File: config.mk
export PLATFORM = ihp-sg13g2
export DESIGN_NAME = vga_cell_plotter
export DESIGN_NICKNAME = d
export VERILOG_FILES = /design/src/rtl/vga_cell_pkg.sv /design/src/rtl/vga_cell_divmod.sv /design/src/rtl/vga_cell_plotter.sv
export SDC_FILE = /design/constraint.sdc
export NUM_CORES = 1
export LEC_CHECK = 0
export BUFFER_PORTS_ARGS = -buffer_cell sg13g2_buf_1
export CORE_ASPECT_RATIO = 1.75
export CORE_MARGIN = 20
export CORE_UTILIZATION = 60
export DETAILED_ROUTE_END_ITERATION = 8
export HOLD_SLACK_MARGIN = 0.12
export PLACE_DENSITY_LB_ADDON = 0.05
export SETUP_SLACK_MARGIN = 0.02
export SLEW_MARGIN = 15
export SYNTH_ARGS = -nofsm -noshare
export SYNTH_HDL_FRONTEND = slang
export SYNTH_HIERARCHICAL = 1
export SYNTH_SLANG_ARGS = --single-unit
File: constraint.sdc
create_clock -name clock -period 2.6 [get_ports clock]
set_input_delay 0.52 -clock clock [delete_from_list [all_inputs] [get_ports clock]]
set_output_delay 0.52 -clock clock [all_outputs]
set_load 0.02 [all_outputs]
File: src/rtl/vga_cell_pkg.sv
// vga_cell_pkg: state encoding and default grid constants shared by the cell plotter
package vga_cell_pkg;
   typedef enum logic [2:0] {IDLE, DIV, DRAW, DONE, ERR} state_t;
   localparam int DEF_COLS = 5;
   localparam int DEF_ROWS = 8;
   localparam int NUM_CELLS = DEF_COLS * DEF_ROWS;
   function automatic int num_cells(input int cols, input int rows);
      return cols * rows;
   endfunction
endpackage

File: src/rtl/vga_cell_divmod.sv
// vga_cell_divmod: iterative pos -> (row, col) divider by repeated subtraction of COLS
module vga_cell_divmod import vga_cell_pkg::*; #(
   parameter int COLS = DEF_COLS,
   parameter int POS_W = 8
) (
   input  logic             clock,
   input  logic             reset,
   input  logic             start,
   input  logic [POS_W-1:0] pos,
   output logic             done,
   output logic [POS_W-1:0] row,
   output logic [POS_W-1:0] col
);
   localparam logic [POS_W-1:0] C = POS_W'(COLS);
   logic [POS_W-1:0] rem;
   logic running;
   // done is combinational so the caller can leave its wait state on the same edge
   assign done = running && rem < C;
   assign col = rem;
   always_ff @(posedge clock) begin
      if (reset) begin
         running <= 1'b0;
         rem <= '0;
         row <= '0;
      end else if (start) begin
         running <= 1'b1;
         rem <= pos;
         row <= '0;
      end else if (done) begin
         running <= 1'b0;
      end else if (running) begin
         rem <= rem - C;
         row <= row + POS_W'(1);
      end
   end
endmodule

File: src/rtl/vga_cell_plotter.sv
// vga_cell_plotter: turns a linear cell index into a raster sweep of registered pixel writes
module vga_cell_plotter import vga_cell_pkg::*; #(
   parameter int COLS = DEF_COLS,
   parameter int ROWS = DEF_ROWS,
   parameter int CELL_W = 5,
   parameter int CELL_H = 10,
   parameter int X_ORIGIN = 10,
   parameter int Y_ORIGIN = 25,
   parameter int X_W = 8,
   parameter int Y_W = 7,
   parameter int POS_W = 8,
   parameter int COLOUR_W = 3
) (
   input  logic                clock,
   input  logic                reset,
   input  logic                req_valid,
   output logic                req_ready,
   input  logic [POS_W-1:0]    req_pos,
   input  logic [COLOUR_W-1:0] req_colour,
   input  logic                req_outline,
   output logic [X_W-1:0]      x,
   output logic [Y_W-1:0]      y,
   output logic [COLOUR_W-1:0] colour,
   output logic                plot,
   output logic                busy,
   output logic                done,
   output logic                err
);
   localparam logic [POS_W:0] LIMIT = (POS_W+1)'(num_cells(COLS, ROWS));
   localparam int DX_W = $clog2(CELL_W + 1);
   localparam int DY_W = $clog2(CELL_H + 1);
   localparam logic [DX_W-1:0] DX_LAST = DX_W'(CELL_W - 1);
   localparam logic [DY_W-1:0] DY_LAST = DY_W'(CELL_H - 1);
   state_t state;
   logic [COLOUR_W-1:0] colour_q;
   logic outline_q;
   logic [X_W-1:0] base_x;
   logic [Y_W-1:0] base_y;
   logic [DX_W-1:0] dx;
   logic [DY_W-1:0] dy;
   logic div_start, div_done, in_range, last_dx, last_dy, border;
   logic [POS_W-1:0] div_row, div_col;
   assign req_ready = state == IDLE;
   assign busy = !req_ready;
   assign in_range = {1'b0, req_pos} < LIMIT;
   assign div_start = req_valid && req_ready && in_range;
   assign last_dx = dx == DX_LAST;
   assign last_dy = dy == DY_LAST;
   assign border = dx == '0 || last_dx || dy == '0 || last_dy;
   vga_cell_divmod #(.COLS(COLS), .POS_W(POS_W)) u_divmod (
      .clock(clock),
      .reset(reset),
      .start(div_start),
      .pos(req_pos),
      .done(div_done),
      .row(div_row),
      .col(div_col)
   );
   always_ff @(posedge clock) begin
      if (reset) begin
         state <= IDLE;
         x <= '0;
         y <= '0;
         colour <= '0;
         plot <= 1'b0;
         done <= 1'b0;
         err <= 1'b0;
         colour_q <= '0;
         outline_q <= 1'b0;
         base_x <= '0;
         base_y <= '0;
         dx <= '0;
         dy <= '0;
      end else begin
         plot <= 1'b0;
         done <= 1'b0;
         err <= 1'b0;
         case (state)
            IDLE: if (req_valid) begin
               colour_q <= req_colour;
               outline_q <= req_outline;
               if (in_range) state <= DIV;
               else state <= ERR;
            end
            // products by constants only; the cell origin is fixed for the whole sweep
            DIV: if (div_done) begin
               base_x <= X_W'(X_ORIGIN) + X_W'(div_col) * X_W'(CELL_W);
               base_y <= Y_W'(Y_ORIGIN) + Y_W'(div_row) * Y_W'(CELL_H);
               dx <= '0;
               dy <= '0;
               state <= DRAW;
            end
            DRAW: begin
               x <= base_x + X_W'(dx);
               y <= base_y + Y_W'(dy);
               colour <= colour_q;
               plot <= !outline_q || border;
               dx <= last_dx ? '0 : dx + DX_W'(1);
               if (last_dx) dy <= last_dy ? '0 : dy + DY_W'(1);
               if (last_dx && last_dy) state <= DONE;
            end
            DONE: begin
               done <= 1'b1;
               state <= IDLE;
            end
            ERR: begin
               err <= 1'b1;
               state <= IDLE;
            end
            default: state <= IDLE;
         endcase
      end
   end
endmodule

# After elaboration in Yosys (flattened, before gate mapping)
# Index checks and enable logic that the tools add are counted.
# W data, S select, Z words.
# word_totals
ff_bits	67
input_bits	15
word_cells	85
# op_classes
bitwise_logic	2
n_mul	2
n_eq_ne	11
n_addsub	8
n_lt_le_gt_ge	2
mux	19
reduce_logical	25
# ops
operator	count
$mux W8	3
$mux W3	6
$mux W4	3
$ne A2 B2 Y1 const B	5
$reduce_and A2 Y1	5
$pmux W3 S3	1
$add A4 B8 Y8 const A	1
$add A8 B1 Y8 const B	1
$add A8 B3 Y8	1
$lt A8 B3 Y1 const B	1
$lt A8 B6 Y1 const B	1
$mul A8 B3 Y8 const B	1
$pmux W4 S2	1
$sub A8 B3 Y8 const B	1
$add A5 B7 Y7 const A	1
$add A7 B4 Y7	1
$mul A7 B3 Y6 const B	1
$eq A3 B2 Y1 const B	2
$eq A3 B3 Y1 const B	2
$logic_not A3 Y1	2
$pmux W3 S2	1
$reduce_and A3 Y1	2
$reduce_bool A2 Y1	3
$add A4 B1 Y4 const B	1
other kinds (10)	22

# Depth between registers and ports, before layout
# Gate-level depths: netlist of the first run.
# logic_depth
word_depth	5
mapped_depth	9
ltp_nobuf	9

# Cells and area by module
# The synthesis of the first run kept the hierarchy.
# by_module_without_submodules
mod	cells_per_inst	instances	seq_area_each_um2	area_each_um2
vga_cell_plotter	374	1	2449.4	5479.2
vga_cell_divmod	120	1	832.8	1841.6

# Least setup slack after synthesis of the first run
# OpenSTA, ideal clock, no wires.
# synth_timing
kind	reg-to-reg
startpoint	register state[1]
endpoint	register u_divmod.rem[0], in the netlist u_divmod/col[0]
slack_ps	960
arrival_ps	1520
stages_incl_launch_ff	10
cell_sequence	dfrbpq_1 -> nor2_1 -> nand2b_1 -> inv_1 -> nand2_1 -> nor4_1 -> buf_1 -> nor2_1 -> o21ai_1 -> and4_1
# synth_via
elab_chain_cells	5
elab_cells_between_ends	7
# synth_lines
item	line	source
start: declaration	vga_cell_plotter.sv:34	state_t state;
start signal: assignment	vga_cell_plotter.sv:61	state <= IDLE;
start signal: assignment	vga_cell_plotter.sv:82	if (in_range) state <= DIV;
start signal: assignment	vga_cell_plotter.sv:83	else state <= ERR;
$logic_not A3 Y1 *	vga_cell_plotter.sv:43	assign req_ready = state == IDLE;
via req_ready	vga_cell_plotter.sv:17	output logic req_ready,
$logic_and A1 B1 Y1 * (2 in series)	vga_cell_plotter.sv:46	assign div_start = req_valid && req_ready && in_range;
via div_start	vga_cell_plotter.sv:41	logic div_start, div_done, in_range, last_dx, last_dy, border;
$ne A2 B2 Y1 (no source line) / $reduce_bool A2 Y1 (equally long branches)	--	
$reduce_and A2 Y1 (no source line)	--	
end signal: assignment	vga_cell_divmod.sv:27	rem <= pos;
end signal: assignment	vga_cell_divmod.sv:32	rem <= rem - C;
end: declaration	vga_cell_divmod.sv:15	logic [POS_W-1:0] rem;
# Mark *: on every way through the listed nets, which the timed path passes. The rest lies on a longest branch.
# A chain may end at the register's enable or synchronous reset.

# Final worst setup path of the first run
# layout_timing
startpoint	register state[1]
endpoint	register u_divmod.rem[1], in the netlist u_divmod/col[1]
# layout_via
elab_chain_cells	5
elab_cells_between_ends	7
# layout_lines
item	line
$logic_not A3 Y1 *	vga_cell_plotter.sv:43
$logic_and A1 B1 Y1 * (2 in series)	vga_cell_plotter.sv:46
via div_start	vga_cell_plotter.sv:41
$ne A2 B2 Y1 (no source line) / $reduce_bool A2 Y1 (equally long branches)	--
$reduce_and A2 Y1 (no source line)	--
# Marks and branches as above.

==> results of run 1 <==
## registers in the layout, indices dropped and copies added, names as in the netlist, 3 cells and up
signal,count
colour_q,3
u_divmod/col,8
base_y,7
y,7
u_divmod/row,6
state,3
dy,4
base_x,8
x,8
colour,3
dx,3
## worst min-delay path by stage
stage / startpoint / end / cells past startpoint
after global placement: colour_q[0]$_SDFFE_PP0P_ / colour[0]$_SDFFE_PP0P_ / 2
after floorplan: base_x[6]$_SDFFE_PP0P_ / base_x[6]$_SDFFE_PP0P_ / 2
after CTS: x[2]$_SDFFE_PP0P_ / x[2]$_SDFFE_PP0P_ / 2
after detailed placement: x[2]$_SDFFE_PP0P_ / x[2]$_SDFFE_PP0P_ / 2
final: x[2]$_SDFFE_PP0P_ / x[2]$_SDFFE_PP0P_ / 2
after global routing: colour_q[0]$_SDFFE_PP0P_ / colour[0]$_SDFFE_PP0P_ / 2
## through the flow
| stage | worst slack, ns | instances | cell area (um^2) | utilization, % |
|---|---|---|---|---|
| finish | 0.7349 | 622 | 8691 | 75.71 |
| global placement | 0.7661 | 590 | 7860 | 68.47 |
| global route | 0.5714 | 622 | 8691 | 75.71 |
| floorplan | 0.9613 | 544 | 7568 | - |
| CTS | 0.7601 | 622 | 8691 | 75.71 |
| detailed placement | 0.7640 | 590 | 7860 | 68.47 |
## routing by layer
metal   wire length (um)  vias to the layer above
Metal1                 -                     1893
Metal2              7760                     1584
Metal3              4631                       80
Metal4               405                        0
Metal5                 0                        -
## final cells by class
cell class                      count  area, um^2  share of cell area, %
Multi-Input combinational cell    357        3502                  40.29
Sequential cell                    65        3184                  36.64
Clock buffer                       17       749.3                  8.622
Timing Repair Buffer               78       566.1                  6.514
Tie cell                           65       471.7                  5.428
Inverter                           25       136.1                  1.566
Clock inverter                     15       81.65                 0.9395
## tightest hold or removal path, stage by stage, from the launching register on
cell and delay (ns):
sg13g2_dfrbpq_1 0.17, sg13g2_nand2_1 0.03, sg13g2_a21oi_1 0.05
## power by group
| group | total, mW | internal (mW) | switching (mW) |
|---|---|---|---|
| combinational | 0.111 | 0.0356 | 0.0754 |
| clock | 1.31 | 0.937 | 0.372 |
| sequential | 1.38 | 1.37 | 0.00835 |
==> out/metrics.cfg, run 1 <==
[sta]
final.hold.worst_slack_ns = 0.2876
maxClockFrequency_ghz = 0.5362
final-max-slew-violation-count = 0
worst_clock_skew_on_the_final_layout_ns = 0.02094
tightestPinTransition_ns = 0.2958
rsz_0062_raised_after_global_routing = no
setup-tns-final_ns = 0
slew-limit-headroom_pct = 88.20
number_of_failing_setup_endpoints_in_the_final_timing_report = 0
final_period_minus_worst_setup_slack_ns = 1.865
hold_viol = 0
period_utilization_post_route_pct = 71.74
fanout_violations = 1

[pwr]
power.density_nw_per_um2 = 322.0
ir_drop_uv = 5277
total_power_mw = 2.799
leakage_nw = 219.6

[critical_path]
crit_start = state[1]$_SDFFE_PP0P_
critical_path.cell_chain = nor2_1, nand2b_1, inv_1, nand2_1, nor4_1, buf_1, buf_1, nor2b_1, a22oi_1, nand3b_1
crit_family = simple AND/OR/NAND/NOR gates
cp-start-kind = register
path_common_cell = sg13g2_buf_1
critPathCapture = u_divmod/col[1]$_SDFFE_PP0P_
reg2reg_depth = 10
reg2reg_to = u_divmod/col[1]$_SDFFE_PP0P_
critPathArrivalTime_ns = 2.01
critical_path_buf_inv_count = 3
slowest_cp_cell = sg13g2_dfrbpq_1
worstReg2RegStart = state[1]$_SDFFE_PP0P_
required_arrival_time_at_the_worst_endpoint_ns = 2.74
critical_path_cell_count = 10
r2r_setup_slack_ns = 0.73
critPathMaxFanout = 8
critical_path.endpoint_type = register
critPathKind = reg -> reg
timing.critical_path.slowest_cell_delay_ns = 0.23

[flow_run]
drv.max_cap_violation_count = 0

[route]
routed_via_density = 5.719
postRouteAntennaNets = 0
drt_pass1_iterations = 4
postRouteWirelength_mm = 12.80
detail_route.wl_per_cell_um = 20.57
drtIter0Drc = 253
detail_route.drc_violations = 0
num_vias = 3557

[layout]
final_layout_size_suffix_gt1_share_pct = 3.376
finish.net_count = 624
synthToLayoutAreaGrowth_pct = 22.23
most_frequent_cells_in_the_layout = 78 x sg13g2_buf_1, 65 x sg13g2_dfrbpq_1, 65 x sg13g2_tiehi, 55 x sg13g2_nand2_1, 50 x sg13g2_a21oi_1
fill_cells = 531
antenna_diode_count = 0
layout_commonest_cell = sg13g2_buf_1

[floorplanning]
placementRows = 37
fp.coreArea_um2 = 11480
die_area_um2 = 22500
x_dimension_of_the_die_um = 122.3
design.portCount = 38
tapCellCount = 0
die_h_um = 184.0
starting_density_of_the_core_pct = 61.94

[cts]
root_buffer = sg13g2_buf_8
post_cts_resized = 0
cts_max_path_buffers = 2
tritoncts.num_buffers = 17
clock_tree.htree_level_count = 4
cts_tree = built
cts_num_sinks = 65
clk_pin_slew_ns = 0.03
post-cts-setup-buffer-count = 0
clkLatencyLatePin_ns = 0.30
postCtsHoldBufs = 0

[logic_synthesis]
mean_cell_area_of_the_mapped_netlist_um2 = 14.78
yosysWarnings = 4
post_synth_inst_count = 481
post_synthesis_instance_area_um2 = 7111

[grt]
grt.metal2_usage_pct = 23.86
grt-ovfl-total = 0
grt.busiest_layer = Metal2
first_global_vias = 3406
metal4_usage_pct = 0.1232
grt_pass1_wl_mm = 20.91
antenna_found_initial = 0
use_metal3_pct = 10.65
pin_count_of_the_biggest_net_entering_global_routing = 17
grt.total_usage_pct = 8.329

[placed_design]
post-dp-hpwl_mm = 9.780
globalplace.congestion = 0.5042
port_buffers = 37

[run_status]
violated_checks = fanout limit
result_of_the_run = complete, but fails checks

[worst_hold_path]
min-delay-path-class = reg -> reg

Note: power is estimated with default switching activity, not from simulation.
==> inputs of run 2 (changes only) <==
ABC_AREA = 1   (was default)
CORE_UTILIZATION = 54   (was 60)
clock period = 1.5 ns   (was 2.6 ns; I/O delays follow)
==> out/metrics.cfg, run 2 <==
[route]
detail_route.wl_per_cell_um = 19.30  ; was 20.57 um
postRouteWirelength_mm = 12.02  ; was 12.80 mm
detail_route.drc_violations = 0  ; unchanged
routed_via_density = 5.283  ; was 5.719
num_vias = 3291  ; was 3557
drt_pass1_iterations = 4  ; unchanged
postRouteAntennaNets = 0  ; unchanged
drtIter0Drc = 173  ; was 253

[pwr]
leakage_nw = 261.3  ; was 219.6 nW
ir_drop_uv = 4020  ; was 5277 uV
combinationalPowerShare_pct = 5.8  ; was 4.0%
intPower_mw = 4.139  ; was 2.343 mW
clock_power_share_pct = 45.4  ; was 46.8%
total_switching_power_mw = 0.8648  ; was 0.4558 mW
netSwitchingFraction_pct = 17.28  ; was 16.29%
power_frac_seq_pct = 48.8  ; was 49.3%
power.density_nw_per_um2 = 590.6  ; was 322.0 nW/um^2

[critical_path]
timing.critical_path.slowest_cell_delay_ns = 0.24  ; was 0.23 ns
slowest_cp_cell = sg13g2_dfrbpq_1  ; unchanged
critPathKind = reg -> reg  ; unchanged
critPathArrivalTime_ns = 1.56  ; was 2.01 ns
crit_family = simple AND/OR/NAND/NOR gates  ; unchanged
critical_path_buf_inv_count = 0  ; was 3
required_arrival_time_at_the_worst_endpoint_ns = 1.66  ; was 2.74 ns
path_common_cell = sg13g2_nand2_1  ; was sg13g2_buf_1
critical_path.endpoint_type = register  ; unchanged
cp-start-kind = register  ; unchanged
critPathMaxFanout = 5  ; was 8
critical_path.cell_chain = xor2_1, nand2_1, o21ai_1, nand2_1, nand2_2, nand3_1, nor2_2, a21oi_1, nor2_1, a22oi_1  ; was nor2_1, nand2b_1, inv_1, nand2_1, nor4_1, buf_1, buf_1, nor2b_1, a22oi_1, nand3b_1

[floorplanning]
tapCellCount = 0  ; unchanged
die_h_um = 186.7  ; was 184.0 um
fp.coreArea_um2 = 12000  ; was 11480 um^2
die_area_um2 = 23120  ; was 22500 um^2
x_dimension_of_the_die_um = 123.8  ; was 122.3 um
starting_density_of_the_core_pct = 55.35  ; was 61.94%
placementRows = 38  ; was 37
design.portCount = 38  ; unchanged

[worst_hold_path]
min-delay-path-class = in -> reg  ; was reg -> reg

[layout]
final_layout_size_suffix_gt1_share_pct = 8.989  ; was 3.376%
antenna_diode_count = 0  ; unchanged
layout_commonest_cell = sg13g2_nand2_1  ; was sg13g2_buf_1
fill_cells = 614  ; was 531
synthToLayoutAreaGrowth_pct = 27.60  ; was 22.23%
final_area_um2 = 8473  ; was 8691 um^2
finish.net_count = 625  ; was 624
most_frequent_cells_in_the_layout = 86 x sg13g2_nand2_1, 69 x sg13g2_buf_1, 65 x sg13g2_tiehi, 63 x sg13g2_inv_1, 63 x sg13g2_dfrbpq_1  ; was 78 x sg13g2_buf_1, 65 x sg13g2_dfrbpq_1, 65 x sg13g2_tiehi, 55 x sg13g2_nand2_1, 50 x sg13g2_a21oi_1

[cts]
postCtsHoldBufs = 0  ; unchanged
cts_max_path_buffers = 2  ; unchanged
cts_tree = built  ; unchanged
clkLatencyLatePin_ns = 0.29  ; was 0.30 ns
tritoncts.num_buffers = 17  ; unchanged
cts_num_sinks = 65  ; unchanged
clock_tree.htree_level_count = 4  ; unchanged
root_buffer = sg13g2_buf_8  ; unchanged
clk_pin_slew_ns = 0.03  ; about the same

[placed_design]
globalplace.congestion = 0.4815  ; was 0.5042
post-dp-hpwl_mm = 9.593  ; was 9.780 mm
post_dp_cell_area_um2 = 7597  ; was 7860 um^2
dp_slack_ns = 0.05279  ; was 0.7640 ns
port_buffers = 37  ; unchanged

[sta]
final-max-slew-violation-count = 0  ; unchanged
maxClockFrequency_ghz = 0.7152  ; was 0.5362 GHz
period_utilization_post_route_pct = 93.22  ; was 71.74%
rsz_0062_raised_after_global_routing = no  ; unchanged
setup-tns-final_ns = 0  ; unchanged
worst_clock_skew_on_the_final_layout_ns = 0.002652  ; was 0.02094 ns
final_period_minus_worst_setup_slack_ns = 1.398  ; was 1.865 ns
slew-limit-headroom_pct = 89.71  ; was 88.20%
post-route-worst-setup-slack_ns = 0.1017  ; was 0.7349 ns
tightestPinTransition_ns = 0.2581  ; was 0.2958 ns
number_of_failing_setup_endpoints_in_the_final_timing_report = 0  ; unchanged
hold_viol = 0  ; unchanged
final.hold.worst_slack_ns = 0.2092  ; was 0.2876 ns
fanout_violations = 1  ; unchanged

[grt]
grt.metal2_usage_pct = 23.57  ; was 23.86%
first_global_vias = 3122  ; was 3406
use_metal3_pct = 8.547  ; was 10.65%
grt.total_usage_pct = 7.484  ; was 8.329%
antenna_found_initial = 0  ; unchanged
grt-ovfl-total = 0  ; unchanged
pin_count_of_the_biggest_net_entering_global_routing = 17  ; unchanged
grt_pass1_wl_mm = 19.18  ; was 20.91 mm
metal4_usage_pct = 0.08359  ; was 0.1232%
grt.busiest_layer = Metal2  ; unchanged

[run_status]
result_of_the_run = complete, but fails checks  ; unchanged
violated_checks = fanout limit  ; unchanged

[logic_synthesis]
post_synth_inst_count = 460  ; was 481
mean_cell_area_of_the_mapped_netlist_um2 = 14.44  ; was 14.78 um^2
yosysWarnings = 4  ; unchanged
post_synthesis_instance_area_um2 = 6641  ; was 7111 um^2

[flow_run]
drv.max_cap_violation_count = 0  ; unchanged

[run 2: cell types whose count changed in the layout (fill, tap and decap cells not counted), moves of 6 or more]
cell and delta:
sg13g2_nor2_1 -13, sg13g2_nand2_2 +7, sg13g2_buf_1 -9, sg13g2_a221oi_1 -7, sg13g2_o21ai_1 +6, sg13g2_buf_2 +7, sg13g2_nor2_2 +7, sg13g2_a21oi_1 -8
sg13g2_nand2_1 +31, sg13g2_inv_1 +23, sg13g2_and2_1 -13, sg13g2_mux2_1 -8
[run 2: path summary, 6_finish.rpt]
kind / start / slack (ns) / depth (start not counted) / to
hold reg to reg: colour_q[1]$_SDFFE_PP0P_ / 0.29 / 2 / colour[1]$_SDFFE_PP0P_
setup reg to reg: dx[1]$_SDFFE_PP0P_ / 0.10 / 10 / x[7]$_SDFFE_PP0P_
setup / recovery: dx[1]$_SDFFE_PP0P_ / 0.10 / 10 / x[7]$_SDFFE_PP0P_
hold / removal: req_colour[0] / 0.21 / 3 / colour_q[0]$_SDFFE_PP0P_
[run 2: layer usage]
layer,routed length (um),part of all wire (%)
Metal2,7767,65
Metal5,29,0.24
Metal4,294,2.4
Metal3,3931,33
[run 2: final cells by class]
| class | count | area (um^2) | share of cell area, % |
|---|---|---|---|
| clock inverters | 15 | 81.65 | 0.9636 |
| flip-flops and latches | 65 | 3188 | 37.62 |
| tie cells | 65 | 471.7 | 5.567 |
| multi-input cells | 327 | 3043 | 35.91 |
| inverters | 55 | 323.0 | 3.812 |
| clock buffers | 17 | 749.3 | 8.844 |
| repair buffers | 79 | 616.9 | 7.281 |
[run 2: metrics by stage]
stage                     util, %  total power [mW]  std cells
final                       70.63             5.004        623
after floorplan                 -             2.657        523
after global routing        70.63             5.156        623
after CTS                   70.25             5.034        619
after global placement      63.32             2.740        587
after detailed placement    63.32             2.749        587
[run 2: power groups by stage]
stage	logic (mW)	registers [mW]	clock network, mW
global placement	0.281	2.46	0
floorplan	0.193	2.46	0
finish	0.292	2.44	2.27
global route	0.328	2.44	2.38
CTS	0.288	2.44	2.30
detailed placement	0.287	2.46	0
[run 2: worst register-to-register path, delay by kind of cell, from the launching register on]
family / cells / stage delay, ns
and+or+nand+nor: 6 / 0.60
DFF: 1 / 0.24
AOI/OAI and AO/OA: 3 / 0.24
xor gates and xnor gates: 1 / 0.17
[run 2: repair_timing]
| action | in CTS | in global routing |
|---|---|---|
| gates resized for setup | 0 | 5 |
| setup buffers | 0 | 4 |
| endpoints found under the hold margin | 0 | 0 |
| setup endpoints to repair | 0 | 6 |
==> inputs of run 3 (changes only) <==
CELL_PAD_IN_SITES_DETAIL_PLACEMENT = 0   (was default)
CELL_PAD_IN_SITES_GLOBAL_PLACEMENT = 1   (was default)
CORE_UTILIZATION = 42   (was 54)
==> out/metrics.cfg, run 3 (synthesis gave the netlist of run 2 again) <==
[route]
postRouteWirelength_mm = 12.56  ; was 12.02 mm
drtIter0Drc = 99  ; was 173
detail_route.drc_violations = 0  ; unchanged
wl_metal3_mm = 4.402  ; was 3.931 mm
postRouteAntennaNets = 0  ; unchanged
num_vias = 3249  ; was 3291
route.layer.metal2.wl_mm = 7.883  ; was 7.767 mm
routed_via_density = 5.149  ; was 5.283
detail_route.wl_per_cell_um = 19.91  ; was 19.30 um
drt_pass1_iterations = 4  ; unchanged
metal4_wirelength_um = 276  ; was 294 um

[cts]
clock_tree.htree_level_count = 4  ; unchanged
root_buffer = sg13g2_buf_8  ; unchanged
tritoncts.num_buffers = 17  ; unchanged
cts_num_sinks = 65  ; unchanged
clk_pin_slew_ns = 0.03  ; about the same
cts_max_path_buffers = 2  ; unchanged
cts_tree = built  ; unchanged
clkLatencyLatePin_ns = 0.30  ; was 0.29 ns
postCtsHoldBufs = 0  ; unchanged

[floorplanning]
placementRows = 43  ; was 38
die_area_um2 = 27870  ; was 23120 um^2
design.portCount = 38  ; unchanged
starting_density_of_the_core_pct = 43.21  ; was 55.35%
x_dimension_of_the_die_um = 135.1  ; was 123.8 um
tapCellCount = 0  ; unchanged
fp.coreArea_um2 = 15370  ; was 12000 um^2
die_h_um = 206.3  ; was 186.7 um

[worst_hold_path]
whs_endpoint = colour_q[0]$_SDFFE_PP0P_  ; unchanged
timing.hold.worst.start = req_colour[0]  ; unchanged
min-delay-path-class = in -> reg  ; unchanged
min_delay_path_depth = 3  ; unchanged

[critical_path]
reg2reg_depth = 12  ; was 10
reg2reg_to = base_x[6]$_SDFFE_PP0P_  ; was x[7]$_SDFFE_PP0P_
critical_path.endpoint_type = register  ; unchanged
critPathMaxFanout = 4  ; was 5
critPathArrivalTime_ns = 1.54  ; was 1.56 ns
critPathKind = reg -> reg  ; unchanged
worstReg2RegStart = u_divmod/col[0]$_SDFFE_PP0P_  ; was dx[1]$_SDFFE_PP0P_
cp-start-kind = register  ; unchanged
r2r_setup_slack_ns = 0.13  ; was 0.10 ns
required_arrival_time_at_the_worst_endpoint_ns = 1.67  ; was 1.66 ns

[layout]
synthToLayoutAreaGrowth_pct = 28.28  ; was 27.60%
finish.net_count = 633  ; was 625
final_area_um2 = 8519  ; was 8473 um^2
layout_commonest_cell = sg13g2_nand2_1  ; unchanged
antenna_diode_count = 0  ; unchanged
instances_no_fill = 631  ; was 623
most_frequent_cells_in_the_layout = 84 x sg13g2_nand2_1, 80 x sg13g2_buf_1, 65 x sg13g2_tiehi, 63 x sg13g2_inv_1, 63 x sg13g2_dfrbpq_1  ; was 86 x sg13g2_nand2_1, 69 x sg13g2_buf_1, 65 x sg13g2_tiehi, 63 x sg13g2_inv_1, 63 x sg13g2_dfrbpq_1
final_core_util_pct = 55.42  ; was 70.63%
final_layout_size_suffix_gt1_share_pct = 8.875  ; was 8.989%

[sta]
post-route-worst-setup-slack_ns = 0.1272  ; was 0.1017 ns
rsz_0062_raised_after_global_routing = no  ; unchanged
worst_clock_skew_on_the_final_layout_ns = 0.01154  ; was 0.002652 ns
hold_viol = 0  ; unchanged
maxClockFrequency_ghz = 0.7284  ; was 0.7152 GHz
tightestPinTransition_ns = 0.2113  ; was 0.2581 ns
setup-tns-final_ns = 0  ; unchanged
final.hold.worst_slack_ns = 0.2156  ; was 0.2092 ns
final_period_minus_worst_setup_slack_ns = 1.373  ; was 1.398 ns
final-max-slew-violation-count = 0  ; unchanged
fanout_violations = 1  ; unchanged
slew-limit-headroom_pct = 91.57  ; was 89.71%
number_of_failing_setup_endpoints_in_the_final_timing_report = 0  ; unchanged
period_utilization_post_route_pct = 91.52  ; was 93.22%

[pwr]
clock_power_share_pct = 45.6  ; was 45.4%
intPower_mw = 4.142  ; was 4.139 mW
total_power_mw = 5.033  ; was 5.004 mW
leakage_nw = 459.7  ; was 261.3 nW
ir_drop_uv = 9022  ; was 4020 uV
power_frac_seq_pct = 48.5  ; was 48.8%
power.density_nw_per_um2 = 590.8  ; was 590.6 nW/um^2
netSwitchingFraction_pct = 17.71  ; was 17.28%
total_switching_power_mw = 0.8911  ; was 0.8648 mW
combinationalPowerShare_pct = 6.0  ; was 5.8%

[grt]
first_global_vias = 3303  ; was 3122
grt_pass1_wl_mm = 19.93  ; was 19.18 mm
antenna_found_initial = 0  ; unchanged
grt.total_usage_pct = 6.553  ; was 7.484%
pin_count_of_the_biggest_net_entering_global_routing = 17  ; unchanged
grt-ovfl-total = 0  ; unchanged

[placed_design]
dp_slack_ns = 0.02020  ; was 0.05279 ns
place.detailed.instances = 594  ; was 587
port_buffers = 37  ; unchanged
globalplace.congestion = 0.4852  ; was 0.4815
post_dp_cell_area_um2 = 7622  ; was 7597 um^2
post-dp-hpwl_mm = 9.895  ; was 9.593 mm

[run_status]
result_of_the_run = complete, but fails checks  ; unchanged
violated_checks = fanout limit  ; unchanged

[flow_run]
drv.max_cap_violation_count = 0  ; unchanged

run 3: changes by cell type in the layout (fill, tap and decap cells not counted):
cell,before,now
sg13g2_buf_4,2,1
sg13g2_a21oi_2,2,1
sg13g2_buf_8,2,1
sg13g2_nor3_2,2,3
sg13g2_buf_2,7,6
sg13g2_nand2_1,86,84
sg13g2_a21oi_1,42,43
sg13g2_nor2b_1,9,8
sg13g2_nor2b_2,2,3
sg13g2_buf_1,69,80
sg13g2_nor3_1,13,12
sg13g2_nand2_2,7,9
run 3: worst max-delay path by stage:
stage                                       startpoint                endpoint  cells past startpoint
after global routing      u_divmod/col[1]$_SDFFE_PP0P_  base_x[7]$_SDFFE_PP0P_                     13
final                     u_divmod/col[0]$_SDFFE_PP0P_  base_x[6]$_SDFFE_PP0P_                     12
after CTS                 u_divmod/col[2]$_SDFFE_PP0P_  base_x[7]$_SDFFE_PP0P_                     12
after floorplan           u_divmod/col[1]$_SDFFE_PP0P_      dy[2]$_SDFFE_PP0P_                     13
after detailed placement  u_divmod/col[0]$_SDFFE_PP0P_  base_x[7]$_SDFFE_PP0P_                     12
after global placement    u_divmod/col[0]$_SDFFE_PP0P_  base_x[7]$_SDFFE_PP0P_                     12
run 3: timing repair:
item	in CTS	in global routing
setup endpoints to repair	1	12
gates resized for setup	1	7
pin swaps	0	2
setup buffers	0	5
run 3: layout make-up:
class / instances / area (um^2)
Clock buffer: 17 / 749.3
Inverter: 55 / 323.0
Sequential cell: 65 / 3188
Tie cell: 65 / 471.7
Fill cell: 933 / 6851
Timing Repair Buffer: 87 / 649.6
Clock inverter: 15 / 81.65
Multi-Input combinational cell: 327 / 3055
run 3: critical path: stages (launching register included):
cell and delay [ns]:
sg13g2_dfrbpq_2 0.18, sg13g2_nor2_2 0.07, sg13g2_nor2b_2 0.05, sg13g2_nor3_2 0.08
sg13g2_nand4_1 0.15, sg13g2_nor2_2 0.10, sg13g2_nand2_2 0.10, sg13g2_buf_1 0.10
sg13g2_nor2_2 0.09, sg13g2_inv_1 0.11, sg13g2_a21oi_1 0.09, sg13g2_o21ai_1 0.07
sg13g2_o21ai_1 0.05
run 3: power groups by stage:
stage               logic [mW]  registers, mW  clock network (mW)
global route             0.339           2.44                2.42
detailed placement       0.291           2.46                   0
floorplan                0.193           2.46                   0
global placement         0.287           2.46                   0
CTS                      0.292           2.44                2.33
finish                   0.300           2.44                2.29
run 3: layer usage:
layer	up-vias	global-route usage (%)	part of all wire, %
Metal4	0	0.2184	2.2
Metal5	-	0	0
Metal3	42	8.279	35
Metal2	1382	19.00	63
Metal1	1825	-	-
